===== src/rtl/ula_ctrl_if.sv =====
// ula_ctrl_if -- command and response channels of the ula_ctrl front-end.
//
// Command channel (valid/ready), producer -> ula_ctrl:
//   cmd_valid, cmd_op[2:0], cmd_a[W-1:0], cmd_b[W-1:0], cmd_acc  / cmd_ready back
// Response channel (valid/ready), ula_ctrl -> consumer:
//   rsp_valid, rsp_r[W-1:0], rsp_zero, rsp_err  / rsp_ready back
//
// slave  : the ula_ctrl side (accepts commands, produces responses)
// master : the command source / response sink side
interface ula_ctrl_if #(
  parameter int W = 4
);
  logic         cmd_valid;
  logic         cmd_ready;
  logic [2:0]   cmd_op;
  logic [W-1:0] cmd_a;
  logic [W-1:0] cmd_b;
  logic         cmd_acc;

  logic         rsp_valid;
  logic         rsp_ready;
  logic [W-1:0] rsp_r;
  logic         rsp_zero;
  logic         rsp_err;

  modport slave (
    input  cmd_valid, cmd_op, cmd_a, cmd_b, cmd_acc, rsp_ready,
    output cmd_ready, rsp_valid, rsp_r, rsp_zero, rsp_err
  );

  modport master (
    output cmd_valid, cmd_op, cmd_a, cmd_b, cmd_acc, rsp_ready,
    input  cmd_ready, rsp_valid, rsp_r, rsp_zero, rsp_err
  );
endinterface


===== src/rtl/ula_ctrl.sv =====
// ula_ctrl -- sequential command front-end for the combinational W-bit ula ALU.
//
// A command is accepted in IDLE, its operands are held on the ALU inputs for
// one EXEC cycle, the ALU result is captured and then offered on the response
// channel in RESP until the consumer takes it. One command per 3 cycles at best.
//
// Ports:
//   clk, rst      clock (rising edge), synchronous active-high reset
//   bus           ula_ctrl_if.slave: command and response handshakes
//   o_ula_a/b     operands driven to the ALU
//   o_ula_op      opcode driven to the ALU (110/111 are invalid)
//   i_ula_r       ALU result
//   i_ula_zero    ALU zero flag
//   o_acc         accumulator (0 when the accumulator is compiled out)
//   o_done_cnt    count of completed responses, wraps silently
//
// Build option: define ULA_CTRL_ACC_EN to include the accumulator. Then
// cmd_acc selects the accumulator as operand A, and every valid opcode loads
// its result into it. Without the macro cmd_acc is ignored and o_acc is 0.
module ula_ctrl #(
  parameter int W  = 4,
  parameter int CW = 8
) (
  input  logic          clk,
  input  logic          rst,
  ula_ctrl_if.slave     bus,
  output logic [W-1:0]  o_ula_a,
  output logic [W-1:0]  o_ula_b,
  output logic [2:0]    o_ula_op,
  input  logic [W-1:0]  i_ula_r,
  input  logic          i_ula_zero,
  output logic [W-1:0]  o_acc,
  output logic [CW-1:0] o_done_cnt
);

  typedef enum logic [1:0] {
    S_IDLE = 2'd0,
    S_EXEC = 2'd1,
    S_RESP = 2'd2
  } state_t;

  state_t        r_state;
  state_t        w_state_nxt;
  logic          w_cmd_ready;
  logic          w_rsp_valid;
  logic          w_accept;
  logic          w_rsp_hs;
  logic          w_exec;
  logic          w_op_invalid;
  logic [W-1:0]  w_opa;

  logic [W-1:0]  r_ula_a;
  logic [W-1:0]  r_ula_b;
  logic [2:0]    r_ula_op;
  logic [W-1:0]  r_rsp_r;
  logic          r_rsp_zero;
  logic          r_rsp_err;
  logic [CW-1:0] r_done_cnt;

  always_ff @(posedge clk) begin
    if (rst) r_state <= S_IDLE;
    else     r_state <= w_state_nxt;
  end

  // Handshake outputs depend on state only; cmd_valid/rsp_ready steer only
  // the next state and register enables.
  always_comb begin
    w_state_nxt = r_state;
    w_cmd_ready = 1'b0;
    w_rsp_valid = 1'b0;
    w_accept    = 1'b0;
    w_rsp_hs    = 1'b0;
    w_exec      = 1'b0;
    unique case (r_state)
      S_IDLE: begin
        w_cmd_ready = 1'b1;
        if (bus.cmd_valid) begin
          w_accept    = 1'b1;
          w_state_nxt = S_EXEC;
        end
      end
      S_EXEC: begin
        w_exec      = 1'b1;
        w_state_nxt = S_RESP;
      end
      S_RESP: begin
        w_rsp_valid = 1'b1;
        if (bus.rsp_ready) begin
          w_rsp_hs    = 1'b1;
          w_state_nxt = S_IDLE;
        end
      end
      default: w_state_nxt = S_IDLE;
    endcase
  end

  assign w_op_invalid = r_ula_op[2] & r_ula_op[1];

`ifdef ULA_CTRL_ACC_EN
  logic [W-1:0] r_acc;

  assign w_opa = bus.cmd_acc ? r_acc : bus.cmd_a;

  // Every valid opcode, eq included, chains its result into the accumulator.
  always_ff @(posedge clk) begin
    if (rst)                         r_acc <= '0;
    else if (w_exec && !w_op_invalid) r_acc <= i_ula_r;
  end

  assign o_acc = r_acc;
`else
  logic w_unused_cmd_acc;

  assign w_unused_cmd_acc = bus.cmd_acc;
  assign w_opa            = bus.cmd_a;
  assign o_acc            = '0;
`endif

  // Operands are loaded only at the accept edge and otherwise hold, so the
  // ALU sees stable inputs through EXEC and keeps them while idle.
  always_ff @(posedge clk) begin
    if (rst) begin
      r_ula_a    <= '0;
      r_ula_b    <= '0;
      r_ula_op   <= 3'b000;
      r_rsp_r    <= '0;
      r_rsp_zero <= 1'b0;
      r_rsp_err  <= 1'b0;
      r_done_cnt <= '0;
    end else begin
      if (w_accept) begin
        r_ula_a  <= w_opa;
        r_ula_b  <= bus.cmd_b;
        r_ula_op <= bus.cmd_op;
      end
      if (w_exec) begin
        if (w_op_invalid) begin
          r_rsp_r    <= '0;
          r_rsp_zero <= 1'b1;
          r_rsp_err  <= 1'b1;
        end else begin
          r_rsp_r    <= i_ula_r;
          r_rsp_zero <= i_ula_zero;
          r_rsp_err  <= 1'b0;
        end
      end
      if (w_rsp_hs) r_done_cnt <= r_done_cnt + CW'(1);
    end
  end

  assign bus.cmd_ready = w_cmd_ready;
  assign bus.rsp_valid = w_rsp_valid;
  assign bus.rsp_r     = r_rsp_r;
  assign bus.rsp_zero  = r_rsp_zero;
  assign bus.rsp_err   = r_rsp_err;
  assign o_ula_a       = r_ula_a;
  assign o_ula_b       = r_ula_b;
  assign o_ula_op      = r_ula_op;
  assign o_done_cnt    = r_done_cnt;

endmodule


===== src/flat_wrapper.sv =====
// flat-port wrapper written by rule: the top's interface ports become plain ports
module ula_ctrl_flat 
#(
  parameter int W  = 4,
  parameter int CW = 8
)
  (clk, rst, o_ula_a, o_ula_b, o_ula_op, i_ula_r, i_ula_zero, o_acc, o_done_cnt, bus_cmd_valid, bus_cmd_op, bus_cmd_a, bus_cmd_b, bus_cmd_acc, bus_rsp_ready, bus_cmd_ready, bus_rsp_valid, bus_rsp_r, bus_rsp_zero, bus_rsp_err);
  ula_ctrl_if #(.W(W)) bus_i ();
  input  logic clk;
  input  logic rst;
  output logic [W-1:0] o_ula_a;
  output logic [W-1:0] o_ula_b;
  output logic [2:0] o_ula_op;
  input  logic [W-1:0] i_ula_r;
  input  logic i_ula_zero;
  output logic [W-1:0] o_acc;
  output logic [CW-1:0] o_done_cnt;
  input wire logic [$bits(bus_i.cmd_valid)-1:0] bus_cmd_valid;
  input wire logic [$bits(bus_i.cmd_op)-1:0] bus_cmd_op;
  input wire logic [$bits(bus_i.cmd_a)-1:0] bus_cmd_a;
  input wire logic [$bits(bus_i.cmd_b)-1:0] bus_cmd_b;
  input wire logic [$bits(bus_i.cmd_acc)-1:0] bus_cmd_acc;
  input wire logic [$bits(bus_i.rsp_ready)-1:0] bus_rsp_ready;
  output wire logic [$bits(bus_i.cmd_ready)-1:0] bus_cmd_ready;
  output wire logic [$bits(bus_i.rsp_valid)-1:0] bus_rsp_valid;
  output wire logic [$bits(bus_i.rsp_r)-1:0] bus_rsp_r;
  output wire logic [$bits(bus_i.rsp_zero)-1:0] bus_rsp_zero;
  output wire logic [$bits(bus_i.rsp_err)-1:0] bus_rsp_err;
  assign bus_i.cmd_valid = bus_cmd_valid;
  assign bus_i.cmd_op = bus_cmd_op;
  assign bus_i.cmd_a = bus_cmd_a;
  assign bus_i.cmd_b = bus_cmd_b;
  assign bus_i.cmd_acc = bus_cmd_acc;
  assign bus_i.rsp_ready = bus_rsp_ready;
  assign bus_cmd_ready = bus_i.cmd_ready;
  assign bus_rsp_valid = bus_i.rsp_valid;
  assign bus_rsp_r = bus_i.rsp_r;
  assign bus_rsp_zero = bus_i.rsp_zero;
  assign bus_rsp_err = bus_i.rsp_err;
  ula_ctrl #(.W(W), .CW(CW)) u_core (.clk(clk), .rst(rst), .bus(bus_i), .o_ula_a(o_ula_a), .o_ula_b(o_ula_b), .o_ula_op(o_ula_op), .i_ula_r(i_ula_r), .i_ula_zero(i_ula_zero), .o_acc(o_acc), .o_done_cnt(o_done_cnt));
endmodule

===== config.mk =====
export PLATFORM = ihp-sg13g2
export DESIGN_NAME = ula_ctrl_flat
export DESIGN_NICKNAME = d
export VERILOG_FILES = /design/src/rtl/ula_ctrl_if.sv /design/src/rtl/ula_ctrl.sv /design/src/flat_wrapper.sv
export SDC_FILE = /design/constraint.sdc
export NUM_CORES = 1
export LEC_CHECK = 0
export ABC_CLOCK_PERIOD_IN_PS = 1400
export BUFFER_PORTS_ARGS = -buffer_cell sg13g2_buf_2
export CORE_MARGIN = 20
export CORE_UTILIZATION = 53
export DETAILED_ROUTE_END_ITERATION = 10
export PLACE_DENSITY = 0.91
export SLEW_MARGIN = 20
export SYNTH_ARGS = -nofsm -noshare
export SYNTH_HDL_FRONTEND = slang
export SYNTH_SLANG_ARGS = --single-unit
export TNS_END_PERCENT = 10

===== constraint.sdc =====
create_clock -name clk -period 1.4 [get_ports clk]
set_input_delay 0 -clock clk [delete_from_list [all_inputs] [get_ports clk]]
set_output_delay 0 -clock clk [all_outputs]
set_load 0.02 [all_outputs]

# ---- Word-level counts from Yosys, hierarchy flattened
# Index checks and enable logic that the tools add are counted.
dict set report word_totals {
  word_cells 29
  in_bits 21
  register_bits 27
  output_inout_bits 31
}
dict set report op_classes {
  mux 13
  n_reduce_logical 2
  addsub 1
  bitwise 1
  eq_ne 4
}
# cell count
set op_table {}
lappend op_table {{two-way mux 1 bit} 9}
lappend op_table {{adder 8 x 1 -> 8 bit (second input constant)} 1}
lappend op_table {{one-hot mux 2 bit (3 select lines)} 1}
lappend op_table {{two-way mux 2 bit} 2}
lappend op_table {{two-way mux 4 bit} 1}
lappend op_table {{!= test 2 bit (second input constant)} 2}
lappend op_table {{== test 2 x 1 -> 1 bit (second input constant)} 1}
lappend op_table {{== test 2 bit (second input constant)} 1}
lappend op_table {{zero test 2 bit} 1}
lappend op_table {{AND reduction 2 bit} 1}
lappend op_table {{bitwise AND 1 bit} 1}

# ---- Depth between registers and ports, before layout
# Gate-level depths: netlist of the first run.
dict set report logic_depth {
  ltp_word 3
  depth_mapped 5
  depth_no_buf 4
}

# ---- Worst setup path before layout of the first run
# No wires, ideal clock.
dict set report synth_timing {
  path_type {flip-flop to flip-flop}
  from {register u_core.r_done_cnt[3] (netlist: u_core.o_done_cnt[3])}
  to {register u_core.r_done_cnt[7] (netlist: u_core.o_done_cnt[7])}
  required_ns 1.276
  setup_ns 0.124
  slack_ns 0.508
  path_stages_with_launch 5
  arrival_time_ns 0.768
  period_less_slack_ns 0.892
  path_buffers 0
  cell_sequence {dfrbpq_1 nand4_1 nor4_2 xnor2_1 nor2_1}
}
dict set report synth_between {
  elab_chain_cells 1
}
# item line_no
set synth_rtl {}
lappend synth_rtl {{from (decl)} ula_ctrl.sv:58} ;# logic [CW-1:0] r_done_cnt;
lappend synth_rtl {{from (signal assigned)} ula_ctrl.sv:147} ;# if (w_rsp_hs) r_done_cnt <= r_done_cnt + CW'(1);
lappend synth_rtl {{adder 8 x 1 -> 8 bit} ula_ctrl.sv:147}
# Every way passes these cells.
# A chain may end at the register's enable or synchronous reset.

# ---- Worst setup path after layout of the first run
dict set report layout_timing {
  from {register u_core.r_state[1]}
  to {register u_core.r_ula_op[0] (netlist: u_core.o_ula_op[0])}
}
dict set report layout_between {
  elab_chain_cells 2
}
# item line_no
set layout_rtl {}
lappend layout_rtl {{from (decl)} ula_ctrl.sv:42} ;# state_t r_state;
lappend layout_rtl {{from (signal assigned)} ula_ctrl.sv:62} ;# else r_state <= w_state_nxt;
lappend layout_rtl {{zero test 2 bit} ula_ctrl.sv:74} ;# unique case (r_state)
lappend layout_rtl {{two-way mux 1 bit} ula_ctrl.sv:74}
lappend layout_rtl {{to (signal assigned)} ula_ctrl.sv:134} ;# r_ula_op <= bus.cmd_op;
lappend layout_rtl {{to (decl)} ula_ctrl.sv:54} ;# logic [2:0] r_ula_op;
# Every way passes these cells.

==> results of run 1 <==
## logic make-up (layout without fill, tap and decap cells)
family	count (synthesis)	count (layout)	synth area share, %
AO/OA/AOI/OAI	18	18	7.93
flip-flops	27	27	59.7
buffers and inverters	16	80	5.65
other	2	31	0.655
AND/OR/NAND/NOR	56	56	20.9
XOR/XNOR	8	8	5.24
## sequential cells by signal (all words and copies together) (netlist names)
name	count
u_core.bus.rsp_r	4
u_core.r_state	2
u_core.o_ula_b	4
u_core.o_done_cnt	8
u_core.o_ula_op	3
u_core.bus.rsp_err	1
u_core.o_ula_a	4
u_core.bus.rsp_zero	1
## through the flow
stage	std cells	power (W)	util (%)
6_report	220	0.00146	80.2
3_3_place_gp	197	0.00123	71.7
2_1_floorplan	156	0.00118	-
3_5_place_dp	197	0.00123	71.7
4_1_cts	220	0.00147	80.2
5_1_grt	220	0.00152	80.2
## timing repair
action,CTS,global route
hold buffers,17,0
endpoints found under the setup margin,0,0
endpoints found under the hold margin,16,0
## power breakdown
group	switching (W)	internal, W	total [W]
clock network	0.000146	0.0000740	0.000220
logic	0.0000885	0.0000738	0.000162
registers	0.0000116	0.00107	0.00108
## layout make-up
class                      count  share of cell area [%]
multi-input combinational     82                    24.2
tie                           31                    7.21
sequential                    27                    42.4
inverter                       5                   0.873
timing repair buffer          69                    23.7
clock inverter                 1                   0.175
clock buffer                   5                    1.45
## metal layers
layer	part of all wire [%]	GRT usage (%)	vias up
Metal1	-	-	581
Metal2	60	19.3	464
Metal3	38	8.57	25
Metal4	1.9	0	0
Metal5	0	0	-
## synthesized netlist by cell type (all sizes together)
master	instances	area [sq um]
dfrbpq	27	1320
nand2	25	181
nor2	18	131
a21oi	13	118
buf	11	98.0
xnor2	7	102
inv	5	27.2
a22oi	4	43.4
nand2b	2	18.1
nand4	2	21.8
nor2b	2	18.1
nor3	2	18.1
nor4	2	43.5
a221oi	1	14.5
and2	1	9.07
nand3	1	9.07
nand3b	1	12.7
tiehi	1	7.26
tielo	1	7.26
xor2	1	14.5
## worst register-to-register path, delay by kind of cell, from the launching register on
family	cells	stage delay, ps
AO/OA/AOI/OAI	1	70
buffers and inverters	1	380
flip-flops	1	210
AND/OR/NAND/NOR	3	440
## path summary, 6_finish.rpt
check                                       from                         endpoint  slack [ps]  depth (start not counted)
setup reg to reg  u_core.r_state[1]$_SDFFE_PP0P_  u_core.o_ula_op[0]$_SDFFE_PP0P_         200                          5
hold / removal                     bus_rsp_ready   u_core.r_state[1]$_SDFFE_PP0P_          30                          3
setup / recovery  u_core.r_state[1]$_SDFFE_PP0P_  u_core.o_ula_op[0]$_SDFFE_PP0P_         200                          5
hold reg to reg   u_core.o_ula_a[1]$_SDFFE_PP0P_   u_core.o_ula_a[1]$_SDFFE_PP0P_         310                          2
==> flow_summary.ini, run 1 <==
[layout]
drive_gt1_share_pct = 24.1
fin_nets = 242
syn2layout_area_growth_pct = 40.7
layout_commonest_cell = buf_2
nFillCells = 150
layout_common_cells = 51 x buf_2, 27 x dfrbpq_1, 27 x tiehi
multi_input_area_sq_um = 755
stdcell_area_sq_um = 3120
antenna_cells = 0
seqCellArea_sq_um = 1320

[clocking]
htreeDepth = 2
cts_root_buf = buf_2
clk_latency_ps = 200
cts.reportedPaths.clkPinSlew_ps = 70
cts_tree = done
clock_path_buffers = 2
cts.sinks = 27
cts_buffers = 5
ctsResizeCount = 0
post-cts-setup-buffer-count = 0

[die]
num_tap_cells = 0
rows = 16
die_w_um = 105
io_pins = 52
core_sq_um = 3890
initial_core_util_pct = 57.0
dieArea_sq_um = 11000
fp.dieH_um = 105

[place]
dpl_cell_area_sq_um = 2790
hpwlAfterDp_mm = 3.82
portBuffers = 46
dp_slack_ps = 388
globalplace.congestion = 0.567

[routing]
ant_nets = 0
vias = 1070
metal2_length_mm = 2.93
drt_iter0_drc = 81
wl_mm = 4.89
avgRoutedWirePerCell_um = 22.2
vias_per_cell = 4.86
wl_metal3_mm = 1.87
first_pass_iters = 4
remaining_drc_errors = 0
wl_metal4_um = 93

[timing]
fin_skew_ps = 1.26
drv_slew = 0
max_freq_mhz = 830
setup_tns_ps = 0
finalSetupViolCount = 0
worst_slack_ps = 196
rsz0062_at_grt = no
finalHoldViolations = 0
hold_slack_ps = 28.7
worst_pin_slew_ps = 357
fin_crit_ps = 1200
period_share_pct = 86.0
fanout_violations = 0
relSlewSlack_pct = 85.8

[setup_path]
crit_required_ps = 1500
cp_cell_sequence = nor2_1 > nand2_1 > nand2_1 > a21oi_1 > dlygate4sd3_1
arrival_ps = 1300
crit_buf_inv = 1
cp-start-kind = register
path_max_fanout = 8
criticalPathCategory = reg -> reg
path_common_cell = nand2_1
crit_slowest_cell = dlygate4sd3_1
max_stage_delay_ps = 380
end_kind = register
path_delay_family = simple AND/OR/NAND/NOR gates

[logic_synthesis]
syn_inst = 127
ys_ff_latch = 27
syn_area_sq_um = 2220
ys_types = 22
ys_seq_area_share_pct = 59.7
synth_area_per_cell_sq_um = 17.5
ys_warn_count = 1

[power]
power_density_nw_per_um2 = 470
p_leak_nw = 70.5
ir_drop_uv = 6710

[min_path]
holdCritPathClass = in -> reg

[global_routing]
grt_usage_pct = 6.59
grt_pass1_vias = 1145
grt_max_degree = 9
gr-total-overflow = 0
grt_pass1_wl_mm = 7.62
antenna_found_initial = 0

[run]
cap_violations = 0

[outcome]
status = complete, no violations
(Power assumes the default switching activity.)
==> run 2, diff against run 1 <==
--- a/config.mk
+++ b/config.mk
@@ -8,9 +8,10 @@
 export ABC_CLOCK_PERIOD_IN_PS = 1400
 export BUFFER_PORTS_ARGS = -buffer_cell sg13g2_buf_2
 export CORE_MARGIN = 20
-export CORE_UTILIZATION = 53
+export CORE_UTILIZATION = 54
+export CTS_BUF_LIST = sg13g2_buf_8
 export DETAILED_ROUTE_END_ITERATION = 10
-export PLACE_DENSITY = 0.91
+export PLACE_DENSITY = 0.93
 export SLEW_MARGIN = 20
 export SYNTH_ARGS = -nofsm -noshare
 export SYNTH_HDL_FRONTEND = slang
==> flow_summary.ini, run 2 (synthesis results as in run 1) <==
[timing]
drv_slew = 0
fin_crit_ps = 1010
rsz0062_at_grt = no
setup_tns_ps = 0
worst_pin_slew_ps = 322
finalHoldViolations = 0
relSlewSlack_pct = 87.2
fin_skew_ps = 2.88
max_freq_mhz = 986
finalSetupViolCount = 0
fanout_violations = 0
period_share_pct = 72.4

[power]
power.share.combinational_pct = 7.8
ir_drop_uv = 5080
power_density_nw_per_um2 = 573
seq_power_share_pct = 65.5
p_leak_nw = 76.9
pwr-share-clk_pct = 26.7
switchingPower_w = 0.000272
internal-power_w = 0.00140
sw_frac_of_total_pct = 16.3

[clocking]
cts_buffers = 5
postCtsHoldBufs = 0
cts_root_buf = buf_8
clock_path_buffers = 2
cts.sinks = 27
cts.reportedPaths.clkPinSlew_ps = 30
clk_latency_ps = 140
ctsResizeCount = 0
htreeDepth = 2
cts_tree = done
post-cts-setup-buffer-count = 0

[place]
globalplace.congestion = 0.571
dp_cells = 197
hpwlAfterDp_mm = 3.64
portBuffers = 46

[routing]
avgRoutedWirePerCell_um = 21.9
drt_iter0_drc = 42
vias_per_cell = 4.74
first_pass_iters = 4
wl_mm = 4.44
remaining_drc_errors = 0
ant_nets = 0
vias = 962

[min_path]
whs_path_depth = 2
holdCritPathClass = in -> reg

[layout]
nFillCells = 168
instances_no_fill = 203
antenna_cells = 0
multi_input_area_sq_um = 755
largest_reg_flops = 8
seqCellArea_sq_um = 1320
syn2layout_area_growth_pct = 31.4
layout_commonest_cell = buf_2
fin_nets = 225
drive_gt1_share_pct = 26.1
layout_common_cells = 46 x buf_2, 27 x dfrbpq_1, 27 x tiehi

[global_routing]
grt_pass1_wl_mm = 6.79
grtUsagemetal4_pct = 0
grt_pass1_vias = 1035
grt_usage_pct = 5.97
globalRoutemetal3Util_pct = 8.24
antenna_found_initial = 0
grt_max_degree = 9
gr-total-overflow = 0
use_metal2_pct = 16.8
grt.busiest_layer = Metal2

[setup_path]
reg2reg_depth = 4
crit_slowest_cell = nand3b_1
crit_required_ps = 1420
cp-start-kind = register
rrSetupSlack_ps = 390
criticalPathCategory = reg -> reg
path_delay_family = simple AND/OR/NAND/NOR gates
cp_cell_sequence = nand3b_1 > nor3_1 > xnor2_1 > nor2_1
arrival_ps = 1040
crit_buf_inv = 0
end_kind = register
max_stage_delay_ps = 310
cp.depth = 4
path_max_fanout = 7

[die]
core_sq_um = 3860
dieArea_sq_um = 10800
fp.dieH_um = 104
rows = 16
io_pins = 52
initial_core_util_pct = 57.4
die_w_um = 104
num_tap_cells = 0

[run]
cap_violations = 0

[outcome]
status = complete, no violations
## run 2: cell count changes in the layout (fill, tap and decap cells not counted)
cell           before  now
dlygate4sd3_1      17    0
buf_2              51   46
buf_8               0    5
## run 2: worst paths after layout
path                                   from                                end
min                                     rst    u_core.o_ula_op[1]$_SDFFE_PP0P_
max reg2reg  u_core.r_state[0]$_SDFFE_PP0P_  u_core.o_done_cnt[4]$_SDFFE_PP0P_
max          u_core.r_state[0]$_SDFFE_PP0P_  u_core.o_done_cnt[4]$_SDFFE_PP0P_
min reg2reg  u_core.o_ula_b[2]$_SDFFE_PP0P_     u_core.o_ula_b[2]$_SDFFE_PP0P_
## run 2: final cells by class
| class | instances | share of cell area [%] |
|---|---|---|
| Sequential cell | 27 | 45.4 |
| Multi-Input combinational cell | 82 | 25.9 |
| Timing Repair Buffer | 52 | 15.8 |
| Tie cell | 31 | 7.72 |
| Clock buffer | 5 | 4.05 |
| Inverter | 5 | 0.934 |
| Clock inverter | 1 | 0.187 |
## run 2: per-layer routing
metal | routed length (um) | share of wire [%]
Metal2 | 2620 | 59
Metal3 | 1700 | 38
Metal4 | 115 | 2.6
Metal5 | 0 | 0
## run 2: power by group through the flow
stage                logic, W  clock network (W)  registers (W)
floorplan           0.0000634                  0        0.00112
global placement     0.000124                  0        0.00110
detailed placement   0.000128                  0        0.00110
CTS                  0.000129           0.000453        0.00109
global route         0.000144           0.000479        0.00110
finish               0.000130           0.000445        0.00109
## run 2: metrics by stage
| stage | util [%] | hold slack [ps] | setup slack, ps | cell area (sq um) | power [W] |
|---|---|---|---|---|---|
| finish | 75.5 | 21.6 | 386 | 2910 | 0.00167 |
| CTS | 75.5 | 13.1 | 384 | 2910 | 0.00168 |
| global placement | 72.3 | 163 | 439 | 2790 | 0.00123 |
| global route | 75.5 | 20.6 | 320 | 2910 | 0.00172 |
| floorplan | - | 106 | 508 | 2430 | 0.00118 |
| detailed placement | 72.3 | 168 | 408 | 2790 | 0.00123 |
==> run 3, diff against run 2 <==
--- a/config.mk
+++ b/config.mk
@@ -5,13 +5,14 @@
 export SDC_FILE = /design/constraint.sdc
 export NUM_CORES = 1
 export LEC_CHECK = 0
-export ABC_CLOCK_PERIOD_IN_PS = 1400
+export ABC_AREA = 1
+export ABC_CLOCK_PERIOD_IN_PS = 1000
 export BUFFER_PORTS_ARGS = -buffer_cell sg13g2_buf_2
 export CORE_MARGIN = 20
-export CORE_UTILIZATION = 54
+export CORE_UTILIZATION = 50
 export CTS_BUF_LIST = sg13g2_buf_8
 export DETAILED_ROUTE_END_ITERATION = 10
-export PLACE_DENSITY = 0.93
+export PLACE_DENSITY = 0.88
 export SLEW_MARGIN = 20
 export SYNTH_ARGS = -nofsm -noshare
 export SYNTH_HDL_FRONTEND = slang
==> constraint.sdc (replaced) <==
create_clock -name clk -period 1 [get_ports clk]
set_input_delay 0 -clock clk [delete_from_list [all_inputs] [get_ports clk]]
set_output_delay 0 -clock clk [all_outputs]
set_load 0.02 [all_outputs]
==> flow_summary.ini, run 3 <==
[outcome]
status = complete, no violations

[logic_synthesis]
ys_top_cells_by_count = 27 x dfrbpq_1, 16 x inv_1, 16 x nor2_1, 14 x a21oi_1, 14 x o21ai_1
syn_inst = 125
ys_ff_latch = 27
yosys.area.top_type = dfrbpq_1
synth_area_per_cell_sq_um = 17.1
syn_area_sq_um = 2130
ys_types = 22
ys_seq_area_share_pct = 62.0
ys_warn_count = 1
synth.area.top_cells = dfrbpq_1 62%, a21oi_1 6.0%, o21ai_1 6.0%, nor2_1 5.4%, inv_1 4.1%
yosysMostFrequentCell = dfrbpq_1
synth_top_flop_cell = dfrbpq_1
synth_top_area_share_pct = 62.0

[routing]
vias_per_cell = 5.00
remaining_drc_errors = 0
vias = 1034
first_pass_iters = 4
drt_iter0_drc = 55
ant_nets = 0
avgRoutedWirePerCell_um = 21.6
wl_mm = 4.48

[setup_path]
path_max_fanout = 6
crit_start = u_core.r_state[0]$_SDFFE_PP0P_
max_stage_delay_ps = 200
reg2reg_depth = 6
path_delay_family = simple AND/OR/NAND/NOR gates
arrival_ps = 980
cp_cell_sequence = inv_4 > nand3_1 > nor3_2 > nand3_1 > nand2b_2 > nor2b_2
r2r_start = u_core.r_state[0]$_SDFFE_PP0P_
end_kind = register
path_common_cell = nand3_1
rrSetupSlack_ps = 40
cp-start-kind = register
criticalPathCategory = reg -> reg
crit_slowest_cell = dfrbpq_2
crit_required_ps = 1020
r2r_end = u_core.o_done_cnt[7]$_SDFFE_PP0P_
cp.depth = 6
crit_buf_inv = 1

[timing]
fanout_violations = 0
worst_pin_slew_ps = 171
fin_crit_ps = 961
finalSetupViolCount = 0
worst_slack_ps = 39.5
period_share_pct = 96.1
finalHoldViolations = 0
fin_skew_ps = 0.830
rsz0062_at_grt = yes
max_freq_mhz = 1040
relSlewSlack_pct = 93.2
setup_tns_ps = 0
drv_slew = 0

[layout]
instances_no_fill = 207
fin_nets = 229
drive_gt1_share_pct = 28.0
layout_commonest_cell = buf_2
layout_common_cells = 46 x buf_2, 27 x tiehi, 25 x dfrbpq_1
largest_reg_flops = 8
syn2layout_area_growth_pct = 35.6
fin_util_pct = 73.8
antenna_cells = 0

[power]
power.share.combinational_pct = 8.8
sw_frac_of_total_pct = 16.7
switchingPower_w = 0.000397
seq_power_share_pct = 65.3
internal-power_w = 0.00198
power_density_nw_per_um2 = 822
pwr-share-clk_pct = 25.9
ir_drop_uv = 5180
p_leak_nw = 81.3

[global_routing]
grt_pass1_vias = 1030
grt_pass1_wl_mm = 6.78
gr-total-overflow = 0
grt_usage_pct = 5.82
antenna_found_initial = 0
grt_max_degree = 9

[clocking]
cts.sinks = 27
cts_root_buf = buf_8
cts.reportedPaths.clkPinSlew_ps = 30
htreeDepth = 2
clock_path_buffers = 2
clk_latency_ps = 140
cts_buffers = 5
cts_tree = done

[die]
initial_core_util_pct = 54.4
io_pins = 52
dieArea_sq_um = 11100
core_sq_um = 3920
rows = 16
num_tap_cells = 0
die_w_um = 105
fp.dieH_um = 105

[min_path]
min_to = u_core.o_done_cnt[2]$_SDFFE_PP0P_
holdCritPathClass = in -> reg
whs_path_depth = 2
hp-start = rst

[place]
hpwlAfterDp_mm = 3.84
dp_cells = 200
portBuffers = 46
globalplace.congestion = 0.539
dp_slack_ps = 20.5

[run]
cap_violations = 0
==> run 3: cell types whose count changed after synthesis, moves of 2 or more <==
cell,change
and2_1,+2
buf_4,-2
inv_1,+11
nand2_1,-21
nand3_1,+2
nor2_1,-2
nor3_1,+3
nor4_2,-2
o21ai_1,+14
xnor2_1,-7
==> run 3: worst max path at each step <==
stage	slack, ps	endpoint
global route	-40	u_core.o_done_cnt[7]$_SDFFE_PP0P_
finish	40	u_core.o_done_cnt[7]$_SDFFE_PP0P_
detailed placement	20	u_core.o_done_cnt[7]$_SDFFE_PP0P_
CTS	10	u_core.o_done_cnt[7]$_SDFFE_PP0P_
global placement	80	u_core.o_done_cnt[7]$_SDFFE_PP0P_
floorplan	80	u_core.o_ula_a[0]$_SDFFE_PP0P_
==> run 3: stage by stage <==
step	instance area [sq um]	power, W	hold slack [ps]
floorplan	2340	0.00168	58.7
global placement	2760	0.00176	170
detailed placement	2760	0.00177	181
CTS	2880	0.00239	29.7
global route	2890	0.00245	34.9
finish	2890	0.00238	33.5
==> run 3: repair_timing <==
action                                  in CTS  in global routing
setup buffers                                0                  1
hold buffers                                 0                  0
resized for setup                            0                  2
endpoints found under the setup margin       0                  9
==> run 3: kinds of logic after synthesis <==
logic type | count (synthesis) | share of synthesized area, %
AND/OR/NAND/NOR | 38 | 15.3
AO/OA/AOI/OAI | 33 | 14.6
buffers and inverters | 25 | 7.40
flip-flops | 27 | 62.0
other | 2 | 0.680
==> run 3: power groups by stage <==
stage          registers (W)  clock network [W]  logic (W)
3_5_place_dp         0.00156                  0   0.000207
5_1_grt              0.00156           0.000656   0.000232
4_1_cts              0.00155           0.000627   0.000208
2_1_floorplan        0.00159                  0  0.0000860
6_report             0.00155           0.000616   0.000209
3_3_place_gp         0.00156                  0   0.000199
==> run 3: area by class of cell <==
type                            count  area, sq um
Sequential cell                    27         1330
Fill cell                         188         1030
Multi-Input combinational cell     71          639
Timing Repair Buffer               55          483
Tie cell                           31          225
Clock buffer                        5          118
Inverter                           17         98.0
Clock inverter                      1         5.44
==> run 3: layer usage <==
| metal | GRT usage (%) | wire (um) |
|---|---|---|
| Metal2 | 15.9 | 2450 |
| Metal3 | 8.37 | 1910 |
| Metal4 | 0 | 116 |
| Metal5 | 0 | 0 |
